==> src/rtl/write_back_stage.sv <==
// Write-back stage: selects ALU or memory data, formats loads (byte/half/word),
// flags misaligned loads and registers the register-file write for one cycle.
module write_back_stage (
  input  logic               clk,
  input  logic               rst_n,
  input  logic signed [31:0] alu_result,
  input  logic signed [31:0] mem_data,
  input  logic               load_data_sel,
  output logic signed [31:0] wb_data,
  input  logic [2:0]         funct3,
  input  logic [4:0]         rd_addr_in,
  input  logic               reg_write_in,
  input  logic               valid_in,
  output logic [31:0]        rd_wdata,
  output logic [4:0]         rd_addr_out,
  output logic               reg_write_out,
  output logic               valid_out,
  output logic               misaligned
);

  localparam logic [2:0] F3_LB  = 3'b000;
  localparam logic [2:0] F3_LH  = 3'b001;
  localparam logic [2:0] F3_LW  = 3'b010;
  localparam logic [2:0] F3_LBU = 3'b100;
  localparam logic [2:0] F3_LHU = 3'b101;

  logic [1:0]  off;
  logic [7:0]  byte_sel;
  logic [15:0] half_sel;
  logic [31:0] load_fmt;
  logic [31:0] fmt;
  logic        mis_align;

  logic [31:0] rd_wdata_q, rd_wdata_d;
  logic [4:0]  rd_addr_q, rd_addr_d;
  logic        reg_write_q, reg_write_d;
  logic        valid_q, valid_d;
  logic        mis_q, mis_d;

  assign wb_data = load_data_sel ? mem_data : alu_result;

  always_comb begin
    off      = alu_result[1:0];
    byte_sel = mem_data[7:0];
    case (off)
      2'd0: byte_sel = mem_data[7:0];
      2'd1: byte_sel = mem_data[15:8];
      2'd2: byte_sel = mem_data[23:16];
      2'd3: byte_sel = mem_data[31:24];
      default: byte_sel = mem_data[7:0];
    endcase
    // Halfword is picked by off[1] only; a set off[0] is reported as misaligned.
    half_sel = off[1] ? mem_data[31:16] : mem_data[15:0];

    load_fmt = mem_data;
    case (funct3)
      F3_LB:   load_fmt = {{24{byte_sel[7]}}, byte_sel};
      F3_LBU:  load_fmt = {24'd0, byte_sel};
      F3_LH:   load_fmt = {{16{half_sel[15]}}, half_sel};
      F3_LHU:  load_fmt = {16'd0, half_sel};
      default: load_fmt = mem_data;
    endcase

    mis_align = 1'b0;
    if (load_data_sel) begin
      case (funct3)
        F3_LH, F3_LHU: mis_align = off[0];
        F3_LW:         mis_align = (off != 2'd0);
        default:       mis_align = 1'b0;
      endcase
    end

    fmt = load_data_sel ? load_fmt : alu_result;
  end

  // No handshake: a new instruction is accepted every cycle and appears on the
  // registered outputs exactly one cycle later; valid_out qualifies it.
  always_comb begin
    rd_wdata_d  = fmt;
    rd_addr_d   = rd_addr_in;
    valid_d     = valid_in;
    mis_d       = valid_in & mis_align;
    reg_write_d = valid_in & reg_write_in & (rd_addr_in != 5'd0) & ~mis_align;
  end

  always_ff @(posedge clk or negedge rst_n) begin
    if (!rst_n) begin
      rd_wdata_q  <= '0;
      rd_addr_q   <= '0;
      reg_write_q <= 1'b0;
      valid_q     <= 1'b0;
      mis_q       <= 1'b0;
    end else begin
      rd_wdata_q  <= rd_wdata_d;
      rd_addr_q   <= rd_addr_d;
      reg_write_q <= reg_write_d;
      valid_q     <= valid_d;
      mis_q       <= mis_d;
    end
  end

  assign rd_wdata      = rd_wdata_q;
  assign rd_addr_out   = rd_addr_q;
  assign reg_write_out = reg_write_q;
  assign valid_out     = valid_q;
  assign misaligned    = mis_q;

endmodule

==> config.mk <==
export PLATFORM = ihp-sg13g2
export DESIGN_NAME = write_back_stage
export DESIGN_NICKNAME = d
export VERILOG_FILES = /design/src/rtl/write_back_stage.sv
export SDC_FILE = /design/constraint.sdc
export NUM_CORES = 1
export LEC_CHECK = 0
export BUFFER_PORTS_ARGS = -buffer_cell sg13g2_buf_4
export CORE_ASPECT_RATIO = 1.25
export CORE_MARGIN = 35
export CORE_UTILIZATION = 47
export DETAILED_ROUTE_END_ITERATION = 10
export HOLD_SLACK_MARGIN = 0.02
export PLACE_DENSITY = 0.83
export SYNTH_ARGS = -nofsm -noshare
export SYNTH_HDL_FRONTEND = slang
export SYNTH_SLANG_ARGS = --single-unit
==> constraint.sdc <==
create_clock -name clk -period 1.05 [get_ports clk]
set_input_delay 0.21 -clock clk [delete_from_list [all_inputs] [get_ports clk]]
set_output_delay 0.21 -clock clk [all_outputs]
set_load 0.02 [all_outputs]
==> ihp-sg13g2_excerpts/config.mk <==
# Excerpt of ihp-sg13g2/config.mk
# The design's config.mk overrides what is set with ?=.
export DONT_USE_CELLS += \
sg13g2_lgcp_1 \
sg13g2_sighold \
sg13g2_slgcp_1 \
sg13g2_dfrbp_2
export CORE_MARGIN ?= 17.5
export PLACE_DENSITY ?= 0.65
export MIN_ROUTING_LAYER    ?= Metal2
export MAX_ROUTING_LAYER    ?= Metal5
==> ihp-sg13g2_excerpts/tech.lef <==
# Excerpt of ihp-sg13g2/lef/sg13g2_tech.lef
LAYER Metal1
  TYPE ROUTING ;
  DIRECTION HORIZONTAL ;
  PITCH 0.42 ;
  WIDTH 0.16 ;
END Metal1
LAYER Metal2
  TYPE ROUTING ;
  DIRECTION VERTICAL ;
  PITCH 0.48 ;
  WIDTH 0.20 ;
END Metal2
LAYER Metal3
  TYPE ROUTING ;
  DIRECTION HORIZONTAL ;
  PITCH 0.42 ;
  WIDTH 0.20 ;
END Metal3
LAYER Metal4
  TYPE ROUTING ;
  DIRECTION VERTICAL ;
  PITCH 0.48 ;
  WIDTH 0.20 ;
END Metal4
LAYER Metal5
  TYPE ROUTING ;
  DIRECTION HORIZONTAL ;
  PITCH 0.42 ;
  WIDTH 0.20 ;
END Metal5
# Excerpt of ihp-sg13g2/lef/sg13g2_stdcell.lef
SITE CoreSite
  CLASS CORE ;
  SIZE 0.48 BY 3.78 ;
END CoreSite
==> ihp-sg13g2_excerpts/setRC.tcl <==
# Excerpt of ihp-sg13g2/setRC.tcl
# Resistance in kohm and capacitance in pF, per um of wire. Final timing uses extracted values instead.
set_layer_rc -layer Metal2 -resistance 2.53519E-03 -capacitance 1.69121E-04
set_layer_rc -layer Metal3 -resistance 1.54329E-03 -capacitance 1.82832E-04
set_layer_rc -layer Metal4 -resistance 6.31424E-04 -capacitance 1.66454E-04
set_layer_rc -layer Metal5 -resistance 6.84051E-04 -capacitance 8.57431E-05
set_wire_rc -signal -resistance 2.07259E-03 -capacitance 1.73072E-04
set_wire_rc -clock -resistance 2.48603E-03 -capacitance 1.44812E-04
==> ihp-sg13g2_excerpts/cells.lib <==
/* Parts of the Liberty data used for synthesis and timing (excerpt, values as in the source).
   Cells: for some kinds of gate, the type with the most instances after synthesis (run 1). Some
   cells of the worst setup path after synthesis (run 1) are included. Some of that path's arcs have
   their delay table, with only the index points near the path's slews and loads. Where several
   tables fit an arc's edges, the slowest sets its delay; tables that set no delay on this path are
   left out. Everything else is left out. */
/* ihp-sg13g2/lib/sg13g2_stdcell_typ_1p20V_25C.lib */
library (sg13g2_stdcell_typ_1p20V_25C) {
  delay_model : table_lookup;
  capacitive_load_unit (1,pf);
  leakage_power_unit : "1pW";
  time_unit : "1ns";
  voltage_unit : "1V";
  nom_temperature : 25;
  nom_voltage : 1.2;
  operating_conditions (sg13g2_stdcell_typ_1p20V_25C) {
    process : 1;
    temperature : 25;
    voltage : 1.2;
  }
  lu_table_template (TIMING_DELAY_7x7ds1) {
    variable_1 : input_net_transition;
    variable_2 : total_output_net_capacitance;
  }
  cell (sg13g2_a22oi_1) {
    area : 10.8486;
    cell_leakage_power : 138.865;
    pin (Y) {
      direction : "output";
      function : "!((A1*A2)+(B1*B2))";
    }
    pin (A1) {
      direction : "input";
      capacitance : 0.00310361;
      rise_capacitance : 0.00308057;
      fall_capacitance : 0.00312665;
    }
    pin (A2) {
      direction : "input";
      capacitance : 0.00309569;
      rise_capacitance : 0.00314706;
      fall_capacitance : 0.00304433;
    }
    pin (B1) {
      direction : "input";
      capacitance : 0.00303787;
      rise_capacitance : 0.00317505;
      fall_capacitance : 0.0029007;
    }
    pin (B2) {
      direction : "input";
      capacitance : 0.00301539;
      rise_capacitance : 0.00307879;
      fall_capacitance : 0.002952;
    }
  }
  cell (sg13g2_buf_1) {
    area : 7.2576;
    pin (X) {
      direction : "output";
      function : "A";
      timing () {
        related_pin : "A";
        timing_sense : positive_unate;
        timing_type : combinational;
        cell_rise (TIMING_DELAY_7x7ds1) {
          index_1 ("0.0186, 0.0966, 0.174");
          index_2 ("0.0234, 0.039");
          values ( \
            "0.115315, 0.158891", \
            "0.149228, 0.192875", \
            "0.170779, 0.214343" \
          );
        }
      }
    }
    pin (A) {
      direction : "input";
      capacitance : 0.00226339;
      rise_capacitance : 0.00229273;
      fall_capacitance : 0.00223405;
    }
  }
  cell (sg13g2_buf_2) {
    area : 9.072;
    pin (X) {
      direction : "output";
      function : "A";
      timing () {
        related_pin : "A";
        timing_sense : positive_unate;
        timing_type : combinational;
        cell_rise (TIMING_DELAY_7x7ds1) {
          index_1 ("0.0186, 0.0966");
          index_2 ("0.001, 0.0468");
          values ( \
            "0.0560683, 0.126202", \
            "0.0935084, 0.164723" \
          );
        }
      }
    }
    pin (A) {
      direction : "input";
      capacitance : 0.00261926;
      rise_capacitance : 0.002663;
      fall_capacitance : 0.00257552;
    }
  }
  cell (sg13g2_buf_4) {
    area : 14.5152;
    pin (X) {
      direction : "output";
      function : "A";
      timing () {
        related_pin : "A";
        timing_sense : positive_unate;
        timing_type : combinational;
        cell_rise (TIMING_DELAY_7x7ds1) {
          index_1 ("0.0186, 0.0966");
          index_2 ("0.001, 0.0936, 0.156");
          values ( \
            "0.0708627, 0.146472, 0.190494", \
            "0.112562, 0.189354, 0.233147" \
          );
        }
      }
    }
    pin (A) {
      direction : "input";
      capacitance : 0.00370215;
      rise_capacitance : 0.0038592;
      fall_capacitance : 0.00354511;
    }
  }
  cell (sg13g2_dfrbpq_1) {
    area : 48.9888;
    cell_leakage_power : 510.516;
    pin (Q) {
      direction : "output";
      function : "IQ";
    }
    pin (CLK) {
      direction : "input";
      capacitance : 0.00276968;
      rise_capacitance : 0.00296935;
      fall_capacitance : 0.00253673;
    }
    pin (D) {
      direction : "input";
      capacitance : 0.00141962;
      rise_capacitance : 0.00140953;
      fall_capacitance : 0.00142972;
    }
    pin (RESET_B) {
      direction : "input";
      capacitance : 0.00508666;
      rise_capacitance : 0.00509659;
      fall_capacitance : 0.00507838;
    }
    ff (IQ,IQN) {
      clear : "RESET_B'";
      clocked_on : "CLK";
      next_state : "D";
    }
  }
  cell (sg13g2_mux2_1) {
    area : 18.144;
    pin (X) {
      direction : "output";
      function : "(!S*A0)+(S*A1)";
      timing () {
        related_pin : "S";
        timing_sense : negative_unate;
        timing_type : combinational;
        when : "(A0 * !A1)";
        cell_fall (TIMING_DELAY_7x7ds1) {
          index_1 ("0.0966, 0.174");
          index_2 ("0.001, 0.0234");
          values ( \
            "0.171992, 0.237997", \
            "0.193266, 0.259153" \
          );
        }
      }
    }
    pin (A0) {
      direction : "input";
      capacitance : 0.00278055;
      rise_capacitance : 0.00282301;
      fall_capacitance : 0.00273808;
    }
    pin (A1) {
      direction : "input";
      capacitance : 0.00288461;
      rise_capacitance : 0.0029269;
      fall_capacitance : 0.00284232;
    }
    pin (S) {
      direction : "input";
      capacitance : 0.00505031;
      rise_capacitance : 0.00509659;
      fall_capacitance : 0.00500403;
    }
  }
  cell (sg13g2_nor2_1) {
    area : 7.2576;
    cell_leakage_power : 82.9235;
    pin (Y) {
      direction : "output";
      function : "!(A+B)";
    }
    pin (A) {
      direction : "input";
      capacitance : 0.00304068;
      rise_capacitance : 0.00301218;
      fall_capacitance : 0.00306918;
    }
    pin (B) {
      direction : "input";
      capacitance : 0.00291906;
      rise_capacitance : 0.00299277;
      fall_capacitance : 0.00284534;
    }
  }
}
The excerpt's cells in the synthesized netlist (run 1)

Instances and area:

| cell                          | number | area of all instances (um^2) |
|---|---|---|
| dfrbpq_1                      | 40     | 1959.6 |
| a22oi_1                       | 28     | 303.8 |
| nor2_1                        | 21     | 152.4 |
| mux2_1                        | 20     | 362.9 |
| buf_1                         | 9      | 65.3 |
| buf_2                         | 6      | 54.4 |
| buf_4                         | 5      | 72.6 |
| types not in the excerpt (21) | 129    | 1344.5 |
| total                         | 258    | 4315.4 |

Slew, load and delay along the worst setup path after synthesis (run 1)

Ideal clock, no wire load.

Kind: input-to-output
Arrival at the input port: 0.2100 ns

Arcs:

| cell   | pins   | edges        | input slew (ns) | fanout | load (pF) | cell delay (ns) |
|---|---|---|---|---|---|---|
| buf_4  | A -> X | rise -> rise | 0.0000          | 8      | 0.0322    | 0.0863 |
| buf_2  | A -> X | rise -> rise | 0.0481          | 10     | 0.0326    | 0.1190 |
| buf_1  | A -> X | rise -> rise | 0.0771          | 10     | 0.0319    | 0.1644 |
| mux2_1 | S -> X | rise -> fall | 0.1380          | 1      | 0.0200    | 0.2393 |

Arrival: 0.8189 ns
Required time: 0.8400 ns
Slack: 0.0211 ns

==> metrics.md, run 1 <==
| Metric | Value |
|---|---|
| Maximum VDD drop | `5.29 mV` |
| Initial antenna violation count | `0` |
| P_sw | `820 uW` |
| IO Port Bufs | `148` |
| Avg WL per Cell | `36.2 um` |
| FF/Latch Area | `1960 sq um` |
| Top-Level Pins | `149` |
| Root buf cell | `buf_4` |
| Post-layout nets | `513` |
| WP data required | `0.84 ns` |
| Cts-stage hold buffer count | `0` |
| Normalized max-slew margin | `0.842` |
| Vias/cell | `6.02` |
| Num rows | `27` |
| Final cell count without fillers | `434` |
| P per Cell Area | `570 nW/um^2` |
| Setup slack after layout | `0.0869 ns` |
| Worst Path Max Fanout | `8` |
| Crit Path Class | `primary input to output port` |
| Post-detail-place hpwl | `13900 um` |
| Final Cell Area | `6720 sq um` |
| Post-layout min period | `0.963 ns` |
| Postcts setup bufs | `0` |
| RSZ-0062 raised after global routing | `no` |
| Vias in the first global route | `2537` |
| Clock-pin transition on the worst setup and hold timing paths | `0.04 ns` |
| Period utilisation layout | `0.917` |
| Antenna Violating Nets Remaining | `0` |
| Synthesized flop and latch total | `40` |
| Layout cell share with drive strength beyond 1 | `0.419` |
| Syn_nets | `335` |
| # setup viols final | `0` |
| Warnings, synthesis | `1` |
| Total power | `3.83 mW` |
| Netlist Area Pre-Place | `4320 sq um` |
| Final Max Tran Viols | `0` |
| Sw Ratio | `0.214` |
| Post-synthesis sequential area ratio | `0.454` |
| Placed Instances | `425` |
| Hold Slack | `0.0798 ns` |
| CTS tree | `built` |
| Footprint of the multi-input gates | `1990 sq um` |
| Hold violation count in the final report | `0` |
| Max_cap viols | `0` |
| Worst-case clock buffer depth | `2` |
| Core Box Area | `8720 sq um` |
| Initial Util | `0.495` |
| Logic gate share of total power | `0.262` |
| Arr. time, crit path | `0.75 ns` |
| Int Pwr | `3.01 mW` |
| GRT Util Overall | `0.0751` |
| Area growth syn-to-layout | `55.6%` |
| Status | `finished clean` |
| Startpoint types | `primary input` |
| Die area | `27600 sq um` |
| Synthesized instance count | `258` |
| Fmax | `1.04 GHz` |
| DIE WIDTH | `156 um` |
| Post-CTS sizing | `0` |
| Pre-CTS setup slack | `-0.0243 ns` |
| Leakage power figure | `189 nW` |
| First-pass GRT wire length | `21500 um` |
| Diodes inserted | `0` |
| # Taps | `0` |
| CTS sink cnt | `40` |
| CTS H-Tree Depth | `3` |
| Drt drc | `0` |
| Die Y | `177 um` |
| Largest net degree at the start of global routing | `9` |
| Total wire length | `15700 um` |
| Part of the power in the clock network | `0.165` |
| Commonest cells after routing, fill and taps aside | `buf_4, dfrbpq_1, a22oi_1` |
| Cts bufs inserted | `9` |
| FILL cells | `388` |
| HP Class | `primary input to register` |
| Placed inst area | `6580 sq um` |
| Worst slew pin tran | `0.396 ns` |
| Reg power frac | `0.573` |
| Yosys cell types | `28` |
| Initial DRC count | `213` |
| Grt total ovfl | `0` |
| Critical path capture point type | `output port` |
| Initial DRT Pass Iterations | `4` |
| Syn_area_per_cell | `16.7 sq um` |
| Total number of vias | `2613` |
| Max-fanout violation count | `0` |
| Hold depth | `1` |
| GPL Wtd Cong | `0.584` |
| Most common cell after layout, fill and taps aside | `buf_4` |
## registers in the layout, indices dropped and copies added (netlist names)
name / flops
rd_wdata: 32
rd_addr_out: 5
misaligned: 1
reg_write_out: 1
valid_out: 1
## layer usage
metal | vias up | GRT usage | routed length (um)
Metal4 | 0 | 0.00161 | 1040
Metal1 | 1302 | - | -
Metal3 | 105 | 0.0999 | 5930
Metal2 | 1206 | 0.211 | 8770
Metal5 | - | 0 | 0
## worst paths after layout
check / from / end / slack (ns)
max: load_data_sel / wb_data[27] / 0.09
min: rd_addr_in[2] / rd_addr_out[2] / 0.08
max in group asynchronous: rst_n / rd_wdata[18] / 0.51
min in group asynchronous: rst_n / rd_wdata[6] / 0.20
## power by group through the flow
| stage | registers [mW] | clock network [mW] | logic (mW) |
|---|---|---|---|
| floorplan | 2.29 | 0 | 0.347 |
| global placement | 2.21 | 0 | 0.994 |
| detailed placement | 2.21 | 0 | 1.01 |
| CTS | 2.19 | 0.650 | 1.02 |
| global route | 2.20 | 0.709 | 1.08 |
| finish | 2.19 | 0.632 | 1.00 |
## cells in the mapped netlist
cell / n / share of area
and4_1: 1 / 0.0034
a221oi_1: 2 / 0.0067
nand2_1: 10 / 0.017
buf_1: 9 / 0.015
a21o_1: 11 / 0.032
nand2b_1: 1 / 0.0021
inv_1: 10 / 0.013
and3_1: 2 / 0.0059
nor3_1: 2 / 0.0042
nand2_2: 1 / 0.0025
buf_2: 6 / 0.013
nor2b_1: 10 / 0.021
a21oi_1: 23 / 0.048
or4_1: 1 / 0.0034
a22oi_1: 28 / 0.070
buf_16: 1 / 0.011
nor4_1: 1 / 0.0025
buf_8: 3 / 0.016
and2_1: 19 / 0.040
dfrbpq_1: 40 / 0.45
nand3b_1: 1 / 0.0029
mux2_2: 6 / 0.028
mux2_1: 20 / 0.084
nor2b_2: 2 / 0.0059
nor2_1: 21 / 0.035
nand3_1: 4 / 0.0084
o21ai_1: 18 / 0.038
buf_4: 5 / 0.017
## final cells by class
| type | count | area share |
|---|---|---|
| Sequential cell | 40 | 0.292 |
| Timing Repair Buffer | 191 | 0.384 |
| Multi-Input combinational cell | 184 | 0.297 |
| Inverter | 10 | 0.00811 |
| Clock buffer | 9 | 0.0195 |
## critical path, stage by stage
cell	delay (ns)
buf_4	0.09
buf_2	0.15
mux2_1	0.20
buf_4	0.10
## cell families after synthesis
family	count (synthesis)	synth area share
AOI/OAI and AO/OA	82	0.196
and+or+nand+nor	76	0.154
DFF	40	0.454
buffers and inverters	34	0.0841
muxes	26	0.112
## through the flow
stage / utilization / setup TNS, ns
after floorplan: - / 0
after global placement: 0.755 / 0
after detailed placement: 0.755 / -0.0402
after CTS: 0.770 / 0
after global routing: 0.770 / 0
final: 0.770 / 0
No activity file was read; power rests on OpenSTA's default activity.
==> run 2, diff against run 1 <==
- GPL_ROUTABILITY_DRIVEN: default -> 1
- clock period: 1.05 -> 1.08 ns (I/O delays scaled with it)
==> metrics.md, run 2 (same netlist as run 1, synthesis figures left out) <==
| Metric | Value |
|---|---|
| Normalized max-slew margin | `0.861` |
| Hold Slack | `0.0862 ns` |
| Initial DRC count | `202` |
| Family with the most delay on the worst path | `buffers and inverters` |
| Placed Instances | `425` |
| RSZ-0062 raised after global routing | `no` |
| CP max stage cell | `mux2_1` |
| Initial antenna violation count | `0` |
| Core Box Area | `8720 sq um` |
| Clock-pin transition on the worst setup and hold timing paths | `0.04 ns` |
| Drt drc | `0` |
| Grt total ovfl | `0` |
| Post-detail-place hpwl | `13600 um` |
| Root buf cell | `buf_4` |
| Setup TNS Final | `0 ns` |
| Vias in the first global route | `2503` |
| Antenna Violating Nets Remaining | `0` |
| Max_cap viols | `0` |
| CTS H-Tree Depth | `3` |
| Leakage power figure | `186 nW` |
| Largest net degree at the start of global routing | `9` |
| Startpoint types | `primary input` |
| Critical path capture point type | `output port` |
| Worst Path Max Fanout | `8` |
| Status | `finished clean` |
| Setup slack after layout | `0.0490 ns` |
| Die Y | `177 um` |
| Worst Path Buf+Inv | `3` |
| Initial Util | `0.495` |
| Maximum VDD drop | `3.54 mV` |
| Most common cell after layout, fill and taps aside | `buf_4` |
| Ordered cell list for the critical path | `buf_4 > buf_2 > mux2_1 > buf_4` |
| Commonest cells after routing, fill and taps aside | `buf_4, dfrbpq_1, a22oi_1` |
| Final cell count without fillers | `434` |
| First-pass GRT wire length | `21200 um` |
| Period utilisation layout | `0.955` |
| Avg WL per Cell | `35.4 um` |
| Final Max Tran Viols | `0` |
| # Taps | `0` |
| DIE WIDTH | `156 um` |
| Arr. time, crit path | `0.81 ns` |
| Top-Level Pins | `149` |
| CTS sink cnt | `40` |
| Total number of vias | `2516` |
| Cts bufs inserted | `9` |
| Post-layout nets | `513` |
| # setup viols final | `0` |
| Post-layout min period | `1.03 ns` |
| Worst slew pin tran | `0.347 ns` |
| Post-CTS sizing | `0` |
| GRT Util Overall | `0.0731` |
| GPL Wtd Cong | `0.584` |
| Num rows | `27` |
| FILL cells | `393` |
| Largest register FFs | `32` |
| Die area | `27600 sq um` |
| Initial DRT Pass Iterations | `4` |
| Layout cell share with drive strength beyond 1 | `0.422` |
| Pre-CTS setup slack | `0.0194 ns` |
| Final core utilization | `0.774` |
| Postcts setup bufs | `0` |
| Final Cell Area | `6750 sq um` |
| Area growth syn-to-layout | `56.3%` |
| WP data required | `0.86 ns` |
| Worst-case clock buffer depth | `2` |
| Vias/cell | `5.80` |
| IO Port Bufs | `148` |
| Total wire length | `15400 um` |
| Cts-stage hold buffer count | `0` |
| HP Class | `primary input to register` |
| Slowest Stage Delay on Critical Path | `0.23 ns` |
| P per Cell Area | `551 nW/um^2` |
| Fmax | `0.970 GHz` |
| Total power | `3.72 mW` |
| Max-fanout violation count | `0` |
| Diodes inserted | `0` |
| Hold violation count in the final report | `0` |
| CTS tree | `built` |
| Placed inst area | `6620 sq um` |
| CP dominant cell by count | `buf_4` |
| Crit Path Class | `primary input to output port` |
==> run 2: final timing paths <==
kind / start / to / slack [ns] / cells past startpoint
max in group asynchronous: rst_n / rd_addr_out[1] / 0.53 / 3
setup / recovery: load_data_sel / wb_data[18] / 0.05 / 4
hold / removal: rd_addr_in[0] / rd_addr_out[0] / 0.09 / 1
min in group asynchronous: rst_n / rd_wdata[2] / 0.21 / 1
==> run 2: power breakdown <==
| group | switching [mW] | internal, mW |
|---|---|---|
| clock | 0.298 | 0.305 |
| combinational | 0.468 | 0.516 |
| sequential | 0.0240 | 2.11 |
| total | 0.789 | 2.93 |
==> run 2: final cells by class <==
class                   count  area (sq um)  share of cell area
repair buffers            191          2610               0.386
flip-flops and latches     40          1960               0.290
inverters                  10          54.4             0.00807
clock buffers               9           131              0.0194
multi-input cells         184          1990               0.296
==> run 2: per-layer routing <==
layer,wire length (um),vias to the layer above,track usage
Metal1,-,1302,-
Metal2,9190,1155,0.202
Metal3,5900,59,0.101
Metal4,265,0,0
Metal5,0,-,0
==> run 3, diff against run 2 <==
- clock period: 1.08 -> 1.1 ns (I/O delays scaled with it)
==> metrics.md, run 3 (same netlist as run 1, synthesis figures left out) <==
| Metric | Value |
|---|---|
| Initial antenna violation count | `0` |
| Post-layout nets | `513` |
| Area growth syn-to-layout | `56.6%` |
| GRT Util Overall | `0.0755` |
| Worst Hold End | `rd_addr_out[0]` |
| Arr. time, crit path | `0.78 ns` |
| # setup viols final | `0` |
| Cts bufs inserted | `9` |
| Clock-pin transition on the worst setup and hold timing paths | `0.04 ns` |
| Core Box Area | `8720 sq um` |
| Vias in the first global route | `2562` |
| Antenna Violating Nets Remaining | `0` |
| HP Class | `primary input to register` |
| Status | `finished clean` |
| Diodes inserted | `0` |
| Die Y | `177 um` |
| Crit Path Class | `primary input to output port` |
| Initial DRT Pass Iterations | `4` |
| Worst slew pin tran | `0.365 ns` |
| Pre-CTS setup slack | `0.0279 ns` |
| Avg WL per Cell | `35.8 um` |
| Post-CTS sizing | `0` |
| Largest net degree at the start of global routing | `9` |
| Cts-stage hold buffer count | `0` |
| Top-Level Pins | `149` |
| Leakage power figure | `191 nW` |
| # Taps | `0` |
| Vias/cell | `5.94` |
| Root buf cell | `buf_4` |
| Final core utilization | `0.775` |
| Fmax | `1.00 GHz` |
| Worst Path Buf+Inv | `4` |
| Layout cell share with drive strength beyond 1 | `0.422` |
| CP dominant cell by count | `buf_4` |
| Final cell count without fillers | `434` |
| Total number of vias | `2576` |
| Maximum VDD drop | `4.21 mV` |
| Max-fanout violation count | `0` |
| Total wire length | `15500 um` |
| Metal4 routed WL | `693 um` |
| Startpoint types | `primary input` |
| Final Cell Area | `6760 sq um` |
| Slowest Stage Delay on Critical Path | `0.13 ns` |
| Normalized max-slew margin | `0.854` |
| Period utilisation layout | `0.905` |
| Metal2 wire length | `9010 um` |
| WP data required | `0.88 ns` |
| Initial Util | `0.495` |
| Setup TNS Final | `0 ns` |
| Hold violation count in the final report | `0` |
| CP max stage cell | `buf_4` |
| First-pass GRT wire length | `21800 um` |
| Post-layout min period | `0.996 ns` |
| Grt total ovfl | `0` |
| Wire length on Metal3 | `5840 um` |
| Final Max Tran Viols | `0` |
| CTS tree | `built` |
| Setup slack after layout | `0.104 ns` |
| Initial DRC count | `175` |
| RSZ-0062 raised after global routing | `no` |
| CTS H-Tree Depth | `3` |
| Num rows | `27` |
| Ordered cell list for the critical path | `buf_4 > buf_8 > buf_1 > nand2_1 > o21ai_1 > buf_4` |
| Largest register FFs | `32` |
| Family with the most delay on the worst path | `buffers and inverters` |
| Placed inst area | `6630 sq um` |
| P per Cell Area | `542 nW/um^2` |
| Postcts setup bufs | `0` |
| Most common cell after layout, fill and taps aside | `buf_4` |
| CTS sink cnt | `40` |
| IO Port Bufs | `148` |
| Placed Instances | `425` |
| Critical path capture point type | `output port` |
| Max_cap viols | `0` |
| Post-detail-place hpwl | `13800 um` |
| Die area | `27600 sq um` |
| Worst Path Max Fanout | `6` |
| GPL Wtd Cong | `0.585` |
| Hold depth | `1` |
| Commonest cells after routing, fill and taps aside | `buf_4, dfrbpq_1, a22oi_1` |
| DIE WIDTH | `156 um` |
| Hold Path Origin | `rd_addr_in[0]` |
| Drt drc | `0` |
| Worst-case clock buffer depth | `2` |
==> run 3: cell count changes in the layout (fill, tap and decap cells not counted) <==
cell and delta:
buf_2 -1, buf_8 +1
==> run 3: through the flow <==
step / power [mW] / hold slack, ns
after floorplan: 2.52 / 0.252
after global placement: 3.07 / 0.316
after detailed placement: 3.08 / 0.317
after CTS: 3.70 / 0.0681
after global routing: 3.82 / 0.0440
final: 3.66 / 0.0836
==> run 3: cell type report <==
| type | count | area (sq um) |
|---|---|---|
| inverter | 10 | 54.4 |
| clock buffer | 9 | 131 |
| sequential | 40 | 1960 |
| timing repair buffer | 191 | 2620 |
| multi-input combinational | 184 | 1990 |
| fill | 368 | 1960 |
==> run 3: power by group <==
group,internal (mW),switching (mW)
Sequential,2.07,0.0240
Combinational,0.509,0.455
Clock,0.299,0.306
Total,2.88,0.785
==> run 3: worst max-delay path by stage <==
| stage | cells past startpoint | from | to |
|---|---|---|---|
| 2_1_floorplan | 4 | load_data_sel | wb_data[7] |
| 3_3_place_gp | 6 | alu_result[0] | rd_wdata[3] |
| 3_5_place_dp | 6 | alu_result[0] | rd_wdata[3] |
| 4_1_cts | 6 | load_data_sel | wb_data[8] |
| 5_1_grt | 6 | load_data_sel | wb_data[13] |
| 6_report | 6 | load_data_sel | wb_data[9] |
==> run 3: routing by layer <==
metal	vias to the layer above	part of all wire	track usage
Metal3	94	0.38	0.101
Metal5	-	0	0
Metal1	1298	-	-
Metal4	0	0.045	0.000161
Metal2	1184	0.58	0.213
